<file path="src/rtl/bus_arb2_32_pkg.sv">
// Shared definitions for the two-requester 32-bit bus arbiter:
// FSM encoding, grant codes, default timeout and the arbitration decision.
package bus_arb2_32_pkg;

  localparam int DATA_W          = 32;
  localparam int TIMEOUT_CYC_DEF = 255;

  localparam logic [1:0] IDLE = 2'd0;
  localparam logic [1:0] BUSY = 2'd1;
  localparam logic [1:0] RESP = 2'd2;

  localparam logic [1:0] GNT_NONE = 2'b00;
  localparam logic [1:0] GNT_0    = 2'b01;
  localparam logic [1:0] GNT_1    = 2'b10;

  // Returns the winning requester index (0 or 1). On a tie, round-robin picks
  // the requester that was not served last; fixed priority always picks 0.
  function automatic logic arb_pick(input logic r0, input logic r1,
                                    input logic last, input logic rr);
    if (r0 && r1) return rr ? ~last : 1'b0;
    return r1 & ~r0;
  endfunction

endpackage

</file>
<file path="src/rtl/bus_arb2_32_if.sv">
// Requester and shared-memory signals of the arbiter. The arbiter uses the
// slave modport; the requesters/memory model use the master modport.
interface bus_arb2_32_if;
  import bus_arb2_32_pkg::*;

  logic              req0, req1;
  logic [DATA_W-1:0] addr0, addr1;
  logic [DATA_W-1:0] wdata0, wdata1;
  logic              we0, we1;
  logic              ack0, ack1;
  logic [DATA_W-1:0] rdata;
  logic              err;
  logic [1:0]        gnt;
  logic              mem_req, mem_we;
  logic [DATA_W-1:0] mem_addr, mem_wdata;
  logic [DATA_W-1:0] mem_rdata;
  logic              mem_ack;

  modport slave (
    input  req0, req1, addr0, addr1, wdata0, wdata1, we0, we1,
    input  mem_rdata, mem_ack,
    output ack0, ack1, rdata, err, gnt,
    output mem_req, mem_we, mem_addr, mem_wdata
  );

  modport master (
    output req0, req1, addr0, addr1, wdata0, wdata1, we0, we1,
    output mem_rdata, mem_ack,
    input  ack0, ack1, rdata, err, gnt,
    input  mem_req, mem_we, mem_addr, mem_wdata
  );

endinterface

</file>
<file path="src/rtl/MUX2T1_32.sv">
// Team 32-bit 2:1 multiplexer: y = d1 when sel is high, else d0.
module MUX2T1_32 (
  input  logic        sel,
  input  logic [31:0] d0,
  input  logic [31:0] d1,
  output logic [31:0] y
);
  assign y = sel ? d1 : d0;
endmodule

</file>
<file path="src/rtl/bus_arb2_32.sv">
// Two-requester arbiter onto a single 32-bit memory port with a per-transfer
// ack timeout. Three-state FSM: IDLE (arbitrate), BUSY (memory access), RESP (ack).
module bus_arb2_32
  import bus_arb2_32_pkg::*;
#(
  parameter int TIMEOUT_CYC = TIMEOUT_CYC_DEF,
  parameter int RR_EN       = 1
) (
  input  logic         clk,
  input  logic         rst_n,
  bus_arb2_32_if.slave bus
);

  localparam logic [8:0] TO_LIM = 9'(TIMEOUT_CYC);

  logic [1:0]        state;
  logic              sel;
  logic              last;
  logic [7:0]        cnt;
  logic [DATA_W-1:0] rdata_q;
  logic              err_q;
  logic [1:0]        gnt_q;

  logic              win;
  logic              busy;
  logic              resp;
  logic              mux_sel;
  logic              timeout;

  assign busy    = (state == BUSY);
  assign resp    = (state == RESP);
  assign win     = arb_pick(bus.req0, bus.req1, last, RR_EN != 0);
  assign timeout = (({1'b0, cnt} + 9'd1) == TO_LIM);

  // Outside BUSY the memory port shows requester 0, so the mux select is gated.
  assign mux_sel = busy & sel;

  always_ff @(posedge clk or negedge rst_n) begin
    if (!rst_n) begin
      state   <= IDLE;
      sel     <= 1'b0;
      last    <= 1'b1;
      cnt     <= '0;
      rdata_q <= '0;
      err_q   <= 1'b0;
      gnt_q   <= GNT_NONE;
    end else begin
      case (state)
        IDLE: begin
          if (bus.req0 || bus.req1) begin
            sel   <= win;
            gnt_q <= win ? GNT_1 : GNT_0;
            cnt   <= '0;
            state <= BUSY;
          end
        end
        BUSY: begin
          // A same-cycle ack takes precedence over the timeout.
          if (bus.mem_ack) begin
            rdata_q <= bus.mem_rdata;
            err_q   <= 1'b0;
            state   <= RESP;
          end else if (timeout) begin
            rdata_q <= '0;
            err_q   <= 1'b1;
            state   <= RESP;
          end else begin
            cnt <= cnt + 8'd1;
          end
        end
        RESP: begin
          last  <= sel;
          gnt_q <= GNT_NONE;
          state <= IDLE;
        end
        default: begin
          gnt_q <= GNT_NONE;
          state <= IDLE;
        end
      endcase
    end
  end

  assign bus.ack0    = resp & ~sel;
  assign bus.ack1    = resp & sel;
  assign bus.rdata   = rdata_q;
  assign bus.err     = err_q;
  assign bus.gnt     = gnt_q;
  assign bus.mem_req = busy;
  assign bus.mem_we  = busy & (sel ? bus.we1 : bus.we0);

  MUX2T1_32 u_mux_addr (
    .sel (mux_sel),
    .d0  (bus.addr0),
    .d1  (bus.addr1),
    .y   (bus.mem_addr)
  );

  MUX2T1_32 u_mux_wdata (
    .sel (mux_sel),
    .d0  (bus.wdata0),
    .d1  (bus.wdata1),
    .y   (bus.mem_wdata)
  );

endmodule

</file>
<file path="src/flat_wrapper.sv">
// flat-port wrapper written by rule: the top's interface ports become plain ports
module bus_arb2_32_flat import bus_arb2_32_pkg::*;
#(
  parameter int TIMEOUT_CYC = TIMEOUT_CYC_DEF,
  parameter int RR_EN       = 1
)
  (clk, rst_n, bus_req0, bus_req1, bus_addr0, bus_addr1, bus_wdata0, bus_wdata1, bus_we0, bus_we1, bus_mem_rdata, bus_mem_ack, bus_ack0, bus_ack1, bus_rdata, bus_err, bus_gnt, bus_mem_req, bus_mem_we, bus_mem_addr, bus_mem_wdata);
  bus_arb2_32_if bus_i ();
  input  logic clk;
  input  logic rst_n;
  input wire logic [$bits(bus_i.req0)-1:0] bus_req0;
  input wire logic [$bits(bus_i.req1)-1:0] bus_req1;
  input wire logic [$bits(bus_i.addr0)-1:0] bus_addr0;
  input wire logic [$bits(bus_i.addr1)-1:0] bus_addr1;
  input wire logic [$bits(bus_i.wdata0)-1:0] bus_wdata0;
  input wire logic [$bits(bus_i.wdata1)-1:0] bus_wdata1;
  input wire logic [$bits(bus_i.we0)-1:0] bus_we0;
  input wire logic [$bits(bus_i.we1)-1:0] bus_we1;
  input wire logic [$bits(bus_i.mem_rdata)-1:0] bus_mem_rdata;
  input wire logic [$bits(bus_i.mem_ack)-1:0] bus_mem_ack;
  output wire logic [$bits(bus_i.ack0)-1:0] bus_ack0;
  output wire logic [$bits(bus_i.ack1)-1:0] bus_ack1;
  output wire logic [$bits(bus_i.rdata)-1:0] bus_rdata;
  output wire logic [$bits(bus_i.err)-1:0] bus_err;
  output wire logic [$bits(bus_i.gnt)-1:0] bus_gnt;
  output wire logic [$bits(bus_i.mem_req)-1:0] bus_mem_req;
  output wire logic [$bits(bus_i.mem_we)-1:0] bus_mem_we;
  output wire logic [$bits(bus_i.mem_addr)-1:0] bus_mem_addr;
  output wire logic [$bits(bus_i.mem_wdata)-1:0] bus_mem_wdata;
  assign bus_i.req0 = bus_req0;
  assign bus_i.req1 = bus_req1;
  assign bus_i.addr0 = bus_addr0;
  assign bus_i.addr1 = bus_addr1;
  assign bus_i.wdata0 = bus_wdata0;
  assign bus_i.wdata1 = bus_wdata1;
  assign bus_i.we0 = bus_we0;
  assign bus_i.we1 = bus_we1;
  assign bus_i.mem_rdata = bus_mem_rdata;
  assign bus_i.mem_ack = bus_mem_ack;
  assign bus_ack0 = bus_i.ack0;
  assign bus_ack1 = bus_i.ack1;
  assign bus_rdata = bus_i.rdata;
  assign bus_err = bus_i.err;
  assign bus_gnt = bus_i.gnt;
  assign bus_mem_req = bus_i.mem_req;
  assign bus_mem_we = bus_i.mem_we;
  assign bus_mem_addr = bus_i.mem_addr;
  assign bus_mem_wdata = bus_i.mem_wdata;
  bus_arb2_32 #(.TIMEOUT_CYC(TIMEOUT_CYC), .RR_EN(RR_EN)) u_core (.clk(clk), .rst_n(rst_n), .bus(bus_i));
endmodule
</file>
<file path="config.mk">
export PLATFORM = ihp-sg13g2
export DESIGN_NAME = bus_arb2_32_flat
export DESIGN_NICKNAME = d
export VERILOG_FILES = /design/src/rtl/bus_arb2_32_pkg.sv /design/src/rtl/bus_arb2_32_if.sv /design/src/rtl/MUX2T1_32.sv /design/src/rtl/bus_arb2_32.sv /design/src/flat_wrapper.sv
export SDC_FILE = /design/constraint.sdc
export NUM_CORES = 1
export LEC_CHECK = 0
export ABC_AREA = 1
export ABC_CLOCK_PERIOD_IN_PS = 1500
export BUFFER_PORTS_ARGS = -buffer_cell sg13g2_buf_1
export CORE_ASPECT_RATIO = 0.5
export CORE_MARGIN = 20
export CORE_UTILIZATION = 41
export DETAILED_ROUTE_END_ITERATION = 16
export MAX_ROUTING_LAYER = Metal4
export PLACE_DENSITY = 0.83
export SLEW_MARGIN = 10
export SYNTH_ARGS = -nofsm -noshare
export SYNTH_HDL_FRONTEND = slang
export SYNTH_SLANG_ARGS = --single-unit
</file>
<file path="constraint.sdc">
create_clock -name clk -period 1.5 [get_ports clk]
set_clock_uncertainty 0.05 [all_clocks]
set_input_delay 0.075 -clock clk [delete_from_list [all_inputs] [get_ports clk]]
set_output_delay 0.075 -clock clk [all_outputs]
set_load 0.005 [all_outputs]
</file>
==> metrics.txt, run 1 <==
# TYPE chip_impl_metric gauge
chip_impl_info{name="unrepaired_setup_endpoints_after_global_routing",value="false"} 1
chip_impl_metric{name="timing_max_transition_violations_final",unit=""} 0
chip_impl_metric{name="setup_viol_count_final",unit=""} 0
chip_impl_info{name="layout.cells.most_common",value="buf_1"} 1
chip_impl_metric{name="crit_arrival",unit="ns"} 1.18
chip_impl_info{name="timing_worst_setup_path_type",value="reg -> out"} 1
chip_impl_metric{name="hold_ws",unit="ns"} 0.0137
chip_impl_info{name="r2r-end",value="u_core.bus.rdata[3]"} 1
chip_impl_metric{name="worst-r2r-cell-count",unit=""} 10
chip_impl_metric{name="drive_gt1_share",unit="%"} 4.21
chip_impl_metric{name="syn_area",unit="mm^2"} 0.00508
chip_impl_metric{name="grt_util_overall",unit="%"} 14.4
chip_impl_metric{name="drt-wirelength-per-cell",unit="um"} 30.1
chip_impl_metric{name="grt_antenna_before_repair",unit=""} 0
chip_impl_metric{name="worst_ep_required_time",unit="ns"} 1.37
chip_impl_metric{name="synth_fp_nets",unit=""} 478
chip_impl_metric{name="hold_bufs_inserted_after_cts",unit=""} 0
chip_impl_metric{name="power.share.switching",unit="%"} 27.2
chip_impl_metric{name="synth.area.mux_share",unit="%"} 22.9
chip_impl_metric{name="fmaxAchievable",unit="MHz"} 765
chip_impl_info{name="worstSetupStartpoint",value="u_core.state[0]"} 1
chip_impl_metric{name="drt_pass1_iterations",unit=""} 4
chip_impl_metric{name="number_of_diodes",unit=""} 0
chip_impl_metric{name="timing.max_cap.violations",unit=""} 0
chip_impl_metric{name="yosys.cell_types.count",unit=""} 21
chip_impl_metric{name="design.die.area",unit="mm^2"} 0.0234
chip_impl_metric{name="max_slew.worst_pin.slew",unit="ns"} 0.239
chip_impl_metric{name="routed_wl",unit="mm"} 18.6
chip_impl_metric{name="comb_power_share",unit="%"} 37.5
chip_impl_metric{name="grt_remaining_overflow",unit=""} 0
chip_impl_metric{name="finalHoldViolations",unit=""} 0
chip_impl_info{name="highest_count_cells_in_the_layout_ignoring_fill_and_taps",value="buf_1, nand2_1, mux2_1"} 1
chip_impl_metric{name="synthSimpleGateAreaFrac",unit="%"} 25.1
chip_impl_info{name="main_combinational_cell_family_by_area_after_synthesis",value="simple AND/OR/NAND/NOR gates"} 1
chip_impl_metric{name="p_switching",unit="W"} 0.00142
chip_impl_metric{name="number_of_global_route_vias_before_repair",unit=""} 3205
chip_impl_metric{name="cts.reportedPaths.clkPinSlew",unit="ns"} 0.03
chip_impl_metric{name="dpl.hpwl",unit="mm"} 16.8
chip_impl_info{name="status",value="finished, final reports clean"} 1
chip_impl_metric{name="yosys_register_bits",unit=""} 47
chip_impl_metric{name="fillers",unit=""} 637
chip_impl_info{name="clk_root_buf",value="buf_8"} 1
chip_impl_metric{name="crit_fanout",unit=""} 7
chip_impl_metric{name="area.growth.synth_to_final",unit="%"} 47.5
chip_impl_metric{name="cts-htree-levels",unit=""} 3
chip_impl_info{name="worstHoldPathType",value="in -> reg"} 1
chip_impl_metric{name="die_width",unit="um"} 197
chip_impl_metric{name="grt_start_max_net_pins",unit=""} 9
chip_impl_metric{name="cts_sinks",unit=""} 47
chip_impl_metric{name="post_synth.cell_area_avg",unit="um^2"} 16.3
chip_impl_metric{name="grt_first_pass_wirelength",unit="mm"} 26.4
chip_impl_metric{name="synthCells",unit=""} 311
chip_impl_metric{name="ant_nets",unit=""} 0
chip_impl_metric{name="minimum_period_implied_by_the_final_worst_setup_slack",unit="ns"} 1.31
chip_impl_info{name="timing.critical_path.to_type",value="primary output"} 1
chip_impl_metric{name="static-leakage-power",unit="nW"} 316
chip_impl_metric{name="post_synth_xor_area_fraction",unit="%"} 0.572
chip_impl_metric{name="cts_made_buffers",unit=""} 9
chip_impl_metric{name="rrSetupSlack",unit="ns"} 0.21
chip_impl_metric{name="top_level_i_o_count",unit=""} 270
chip_impl_info{name="worstSetupStartpointType",value="flip-flop"} 1
chip_impl_metric{name="power_density",unit="mW/mm^2"} 698
chip_impl_metric{name="remaining_drc_errors",unit=""} 0
chip_impl_metric{name="ir_drop",unit="mV"} 13.4
chip_impl_info{name="timing.critical_path.to",value="bus_mem_wdata[9]"} 1
chip_impl_metric{name="placement_rows",unit=""} 20
chip_impl_metric{name="yosysSeqAreaShare",unit="%"} 45.4
chip_impl_metric{name="nWellTaps",unit=""} 0
chip_impl_metric{name="globalplace.congestion",unit=""} 0.978
chip_impl_metric{name="totalNegativeSetupSlack",unit="ns"} 0
chip_impl_metric{name="timing.slew.headroom",unit="%"} 90.5
chip_impl_metric{name="max-clock-path-buffers",unit=""} 2
chip_impl_metric{name="cellInternalPower",unit="W"} 0.00380
chip_impl_metric{name="core_area",unit="mm^2"} 0.0119
chip_impl_metric{name="synthesized_area_fraction_occupied_by_ao_oa_aoi_and_oai_cells",unit="%"} 2.14
chip_impl_metric{name="period_share",unit="%"} 87.1
chip_impl_metric{name="yosys_warnings",unit=""} 1
chip_impl_metric{name="worst_skew_pair.late_latency",unit="ns"} 0.17
chip_impl_metric{name="power.share.sequential",unit="%"} 48.4
chip_impl_metric{name="detail_route.vias_per_cell",unit=""} 5.12
chip_impl_metric{name="start_util",unit="%"} 42.8
chip_impl_metric{name="placement.io_buffers",unit=""} 269
chip_impl_info{name="tritoncts",value="done"} 1
chip_impl_metric{name="drv_fanout",unit=""} 0
chip_impl_metric{name="clockPowerShare",unit="%"} 14.1
chip_impl_metric{name="drt_iter0_markers",unit=""} 182
chip_impl_info{name="critical_path.reg2reg.startpoint",value="u_core.state[0]"} 1
chip_impl_metric{name="dr_total_vias",unit=""} 3164
chip_impl_metric{name="die_height",unit="um"} 119
chip_impl_metric{name="fin_nets",unit=""} 786
## what timing repair did
item / 4_1_cts / 5_1_grt
hold endpoints to repair: 0 / 0
resized for setup: 0 / 4
endpoints found under the setup margin: 0 / 45
setup buffers: 0 / 3
## worst min path at each step
stage	slack, ns	start	to	depth (start not counted)
3_5_place_dp	0.19	bus_mem_rdata[26]	u_core.bus.rdata[26]	3
5_1_grt	0.002	bus_mem_rdata[6]	u_core.bus.rdata[6]	3
3_3_place_gp	0.19	bus_mem_rdata[25]	u_core.bus.rdata[25]	3
2_1_floorplan	0.12	rst_n	u_core.bus.err	0
6_report	0.01	bus_mem_rdata[26]	u_core.bus.rdata[26]	3
4_1_cts	0.00006	bus_mem_rdata[11]	u_core.bus.rdata[11]	3
## worst max-delay path: stages (launching register included)
cell	delay, ns
dfrbpq_1	0.18
inv_1	0.05
nor2_2	0.09
nand2_1	0.09
buf_1	0.16
buf_1	0.17
mux2_1	0.17
buf_1	0.10
## power groups by stage
stage	logic, W	clock network, W	registers (W)
after floorplan	0.00105	0	0.00253
after global placement	0.00190	0	0.00254
after detailed placement	0.00196	0	0.00255
after CTS	0.00196	0.000755	0.00254
after global routing	0.00216	0.000796	0.00257
final	0.00196	0.000737	0.00253
## metal layers
metal   share of wire (%)  wire (um)  global-route usage (%)  up-vias
Metal5                  0          0                       -        -
Metal4                2.3        436                   0.117        0
Metal3                 46       8590                    16.4       69
Metal2                 51       9550                    26.1     1390
Metal1                  -          -                       -     1705
## through the flow
step | worst slack [ns] | power, W | utilization [%] | instance area [um^2] | std cells
after floorplan | 0.290 | 0.00358 | - | 5080 | 311
after global placement | 0.254 | 0.00444 | 61.0 | 7240 | 605
after CTS | 0.0244 | 0.00525 | 62.8 | 7460 | 615
final | 0.194 | 0.00523 | 63.1 | 7490 | 618
after detailed placement | 0.223 | 0.00451 | 61.0 | 7240 | 605
after global routing | 0.0719 | 0.00553 | 63.1 | 7490 | 618
## cell families after synthesis
logic type | count (synthesis)
AO/OA/AOI/OAI | 12
AND/OR/NAND/NOR | 156
XOR/XNOR | 2
multiplexers | 64
flip-flops | 47
buffers and inverters | 30
## layout make-up
| class | count | area (um^2) | area share [%] |
|---|---|---|---|
| Clock inverter | 1 | 5.44 | 0.0727 |
| Sequential cell | 47 | 2300 | 30.8 |
| Clock buffer | 9 | 212 | 2.84 |
| Inverter | 12 | 65.3 | 0.873 |
| Timing Repair Buffer | 315 | 2330 | 31.1 |
| Multi-Input combinational cell | 234 | 2570 | 34.3 |
## cells in the mapped netlist (all sizes together)
| library cell | n | area (um^2) |
|---|---|---|
| xnor2 | 1 | 14.5 |
| dfrbpq | 47 | 2300 |
| nor2 | 10 | 79.8 |
| nor3 | 3 | 27.2 |
| nand2b | 2 | 23.6 |
| nand4 | 2 | 21.8 |
| nand3 | 46 | 417 |
| a21oi | 7 | 63.5 |
| buf | 18 | 138 |
| inv | 12 | 65.3 |
| nand2 | 88 | 653 |
| mux2 | 64 | 1160 |
| o21ai | 5 | 45.4 |
| nand3b | 1 | 12.7 |
| nor2b | 3 | 27.2 |
| or2 | 1 | 9.07 |
| xor2 | 1 | 14.5 |
## state kept, by name, indices dropped and copies added, names as in the netlist
signal / flops
u_core.bus.rdata: 32
u_core.cnt: 8
u_core.bus.gnt: 2
u_core.state: 2
u_core.bus.err: 1
u_core.last: 1
u_core.sel: 1
Power figures use the tool's default switching activity.
==> run 2, diff against run 1 <==
--- a/config.mk
+++ b/config.mk
@@ -14,6 +14,7 @@
 export DETAILED_ROUTE_END_ITERATION = 16
 export MAX_ROUTING_LAYER = Metal4
 export PLACE_DENSITY = 0.83
+export RECOVER_POWER = 25
 export SLEW_MARGIN = 10
 export SYNTH_ARGS = -nofsm -noshare
 export SYNTH_HDL_FRONTEND = slang
==> metrics.txt, run 2 (same netlist as run 1, synthesis figures left out) <==
# TYPE chip_impl_metric gauge
chip_impl_metric{name="grt_first_pass_wirelength",unit="mm"} 26.4
chip_impl_metric{name="rrSetupSlack",unit="ns"} 0.21
chip_impl_metric{name="max-clock-path-buffers",unit=""} 2
chip_impl_metric{name="top_level_i_o_count",unit=""} 270
chip_impl_metric{name="detailroute.wirelength.metal4",unit="um"} 436
chip_impl_metric{name="die_height",unit="um"} 119
chip_impl_metric{name="setup_slack",unit="ns"} 0.193
chip_impl_metric{name="max_slew.worst_pin.slew",unit="ns"} 0.239
chip_impl_info{name="worstSetupStartpointType",value="flip-flop"} 1
chip_impl_metric{name="cts.reportedPaths.clkPinSlew",unit="ns"} 0.03
chip_impl_metric{name="worst_ep_required_time",unit="ns"} 1.37
chip_impl_metric{name="setup_viol_count_final",unit=""} 0
chip_impl_metric{name="power_density",unit="mW/mm^2"} 698
chip_impl_metric{name="fmaxAchievable",unit="MHz"} 765
chip_impl_metric{name="largest_register_ff_count",unit=""} 32
chip_impl_info{name="crit_family",value="buffers and inverters"} 1
chip_impl_metric{name="cts_made_buffers",unit=""} 9
chip_impl_metric{name="totalNegativeSetupSlack",unit="ns"} 0
chip_impl_metric{name="dpl.hpwl",unit="mm"} 16.8
chip_impl_info{name="tritoncts",value="done"} 1
chip_impl_metric{name="routed_wl",unit="mm"} 18.6
chip_impl_metric{name="globalplace.congestion",unit=""} 0.978
chip_impl_info{name="layout.cells.most_common",value="buf_1"} 1
chip_impl_info{name="crit_chain",value="inv_1, nor2_2, nand2_1, buf_1, buf_1, mux2_1, buf_1"} 1
chip_impl_metric{name="placement.io_buffers",unit=""} 269
chip_impl_metric{name="number_of_diodes",unit=""} 0
chip_impl_metric{name="drt_pass1_iterations",unit=""} 4
chip_impl_metric{name="timing.max_cap.violations",unit=""} 0
chip_impl_metric{name="ir_drop",unit="mV"} 13.4
chip_impl_info{name="critical-path-slowest-cell",value="dfrbpq_1"} 1
chip_impl_metric{name="finalHoldViolations",unit=""} 0
chip_impl_metric{name="metal3_wl",unit="mm"} 8.59
chip_impl_metric{name="dr_total_vias",unit=""} 3167
chip_impl_metric{name="timing_max_transition_violations_final",unit=""} 0
chip_impl_metric{name="grt_start_max_net_pins",unit=""} 9
chip_impl_info{name="clk_root_buf",value="buf_8"} 1
chip_impl_metric{name="die_width",unit="um"} 197
chip_impl_metric{name="cp.buffers_inverters",unit=""} 4
chip_impl_info{name="crit_top_cell",value="buf_1"} 1
chip_impl_info{name="status",value="finished, final reports clean"} 1
chip_impl_metric{name="crit_fanout",unit=""} 7
chip_impl_metric{name="crit_arrival",unit="ns"} 1.18
chip_impl_metric{name="drt_iter0_markers",unit=""} 180
chip_impl_metric{name="layout.area.seq",unit="mm^2"} 0.00230
chip_impl_info{name="worstHoldPathType",value="in -> reg"} 1
chip_impl_info{name="highest_count_cells_in_the_layout_ignoring_fill_and_taps",value="buf_1, nand2_1, mux2_1"} 1
chip_impl_metric{name="detail_route.wirelength.metal2",unit="mm"} 9.55
chip_impl_metric{name="minimum_period_implied_by_the_final_worst_setup_slack",unit="ns"} 1.31
chip_impl_metric{name="multi_input_area",unit="mm^2"} 0.00257
chip_impl_metric{name="number_of_global_route_vias_before_repair",unit=""} 3205
chip_impl_info{name="timing_worst_setup_path_type",value="reg -> out"} 1
chip_impl_metric{name="placement_rows",unit=""} 20
chip_impl_metric{name="timing.slew.headroom",unit="%"} 90.5
chip_impl_metric{name="ant_nets",unit=""} 0
chip_impl_metric{name="start_util",unit="%"} 42.8
chip_impl_info{name="unrepaired_setup_endpoints_after_global_routing",value="false"} 1
chip_impl_metric{name="finalCoreUtilization",unit="%"} 63.1
chip_impl_metric{name="static-leakage-power",unit="nW"} 315
chip_impl_metric{name="fin_nets",unit=""} 786
chip_impl_metric{name="drv_fanout",unit=""} 0
chip_impl_metric{name="nWellTaps",unit=""} 0
chip_impl_metric{name="worst_skew_pair.late_latency",unit="ns"} 0.17
chip_impl_metric{name="critical-path-max-stage-delay",unit="ns"} 0.18
chip_impl_metric{name="design.die.area",unit="mm^2"} 0.0234
chip_impl_metric{name="detail_route.vias_per_cell",unit=""} 5.12
chip_impl_metric{name="remaining_drc_errors",unit=""} 0
chip_impl_metric{name="area.growth.synth_to_final",unit="%"} 47.4
chip_impl_metric{name="cts_sinks",unit=""} 47
chip_impl_metric{name="hold_bufs_inserted_after_cts",unit=""} 0
chip_impl_metric{name="grt_antenna_before_repair",unit=""} 0
chip_impl_metric{name="grt_util_overall",unit="%"} 14.4
chip_impl_metric{name="period_share",unit="%"} 87.1
chip_impl_info{name="timing.critical_path.to_type",value="primary output"} 1
chip_impl_metric{name="core_area",unit="mm^2"} 0.0119
chip_impl_metric{name="grt_remaining_overflow",unit=""} 0
chip_impl_metric{name="drt-wirelength-per-cell",unit="um"} 30.1
chip_impl_metric{name="fillers",unit=""} 638
chip_impl_metric{name="place_worst_setup_slack",unit="ns"} 0.223
chip_impl_metric{name="cts-htree-levels",unit=""} 3
chip_impl_metric{name="drive_gt1_share",unit="%"} 4.05
[run 2: through the flow]
stage	std cells	cell area, um^2	hold slack [ns]	total power (W)
floorplan	311	5080	0.122	0.00358
global placement	605	7240	0.190	0.00444
detailed placement	605	7240	0.189	0.00451
CTS	615	7460	0.0000555	0.00525
global route	618	7480	0.00164	0.00553
finish	618	7480	0.0137	0.00523
[run 2: worst min-delay path: stages]
cell	delay [ns]
buf_1	0.05
nand2_1	0.03
nand2_1	0.04
[run 2: layout make-up]
class / count / area share [%]
clock inverter: 1 / 0.0727
inverter: 12 / 0.873
timing repair buffer: 315 / 31.1
multi-input combinational: 234 / 34.4
sequential: 47 / 30.8
clock buffer: 9 / 2.84
[run 2: per-layer routing]
layer / up-vias / track usage (%) / part of all wire [%]
Metal2: 1393 / 26.1 / 51
Metal1: 1705 / - / -
Metal5: - / - / 0
Metal4: 0 / 0.117 / 2.3
Metal3: 69 / 16.4 / 46
[run 2: report_power, final]
part           total (W)  switching (W)  internal (W)
registers        0.00253       0.000160       0.00237
logic            0.00196       0.000968      0.000990
clock network   0.000737       0.000295      0.000442
total            0.00523        0.00142       0.00380
[run 2: worst paths after layout]
| kind | cells after the start | end | startpoint |
|---|---|---|---|
| setup reg to reg | 10 | u_core.bus.rdata[3] | u_core.state[0] |
| hold / removal | 3 | u_core.bus.rdata[26] | bus_mem_rdata[26] |
| hold reg to reg | 2 | u_core.bus.rdata[4] | u_core.bus.rdata[4] |
| setup / recovery | 7 | bus_mem_wdata[9] | u_core.state[0] |
| max in group asynchronous | 3 | u_core.bus.rdata[4] | rst_n |
| min in group asynchronous | 1 | u_core.cnt[0] | rst_n |
[run 2: repair_timing]
item	CTS	global route
setup endpoints to repair	0	45
setup buffers	0	3
hold endpoints to repair	0	0
resized for setup	0	4
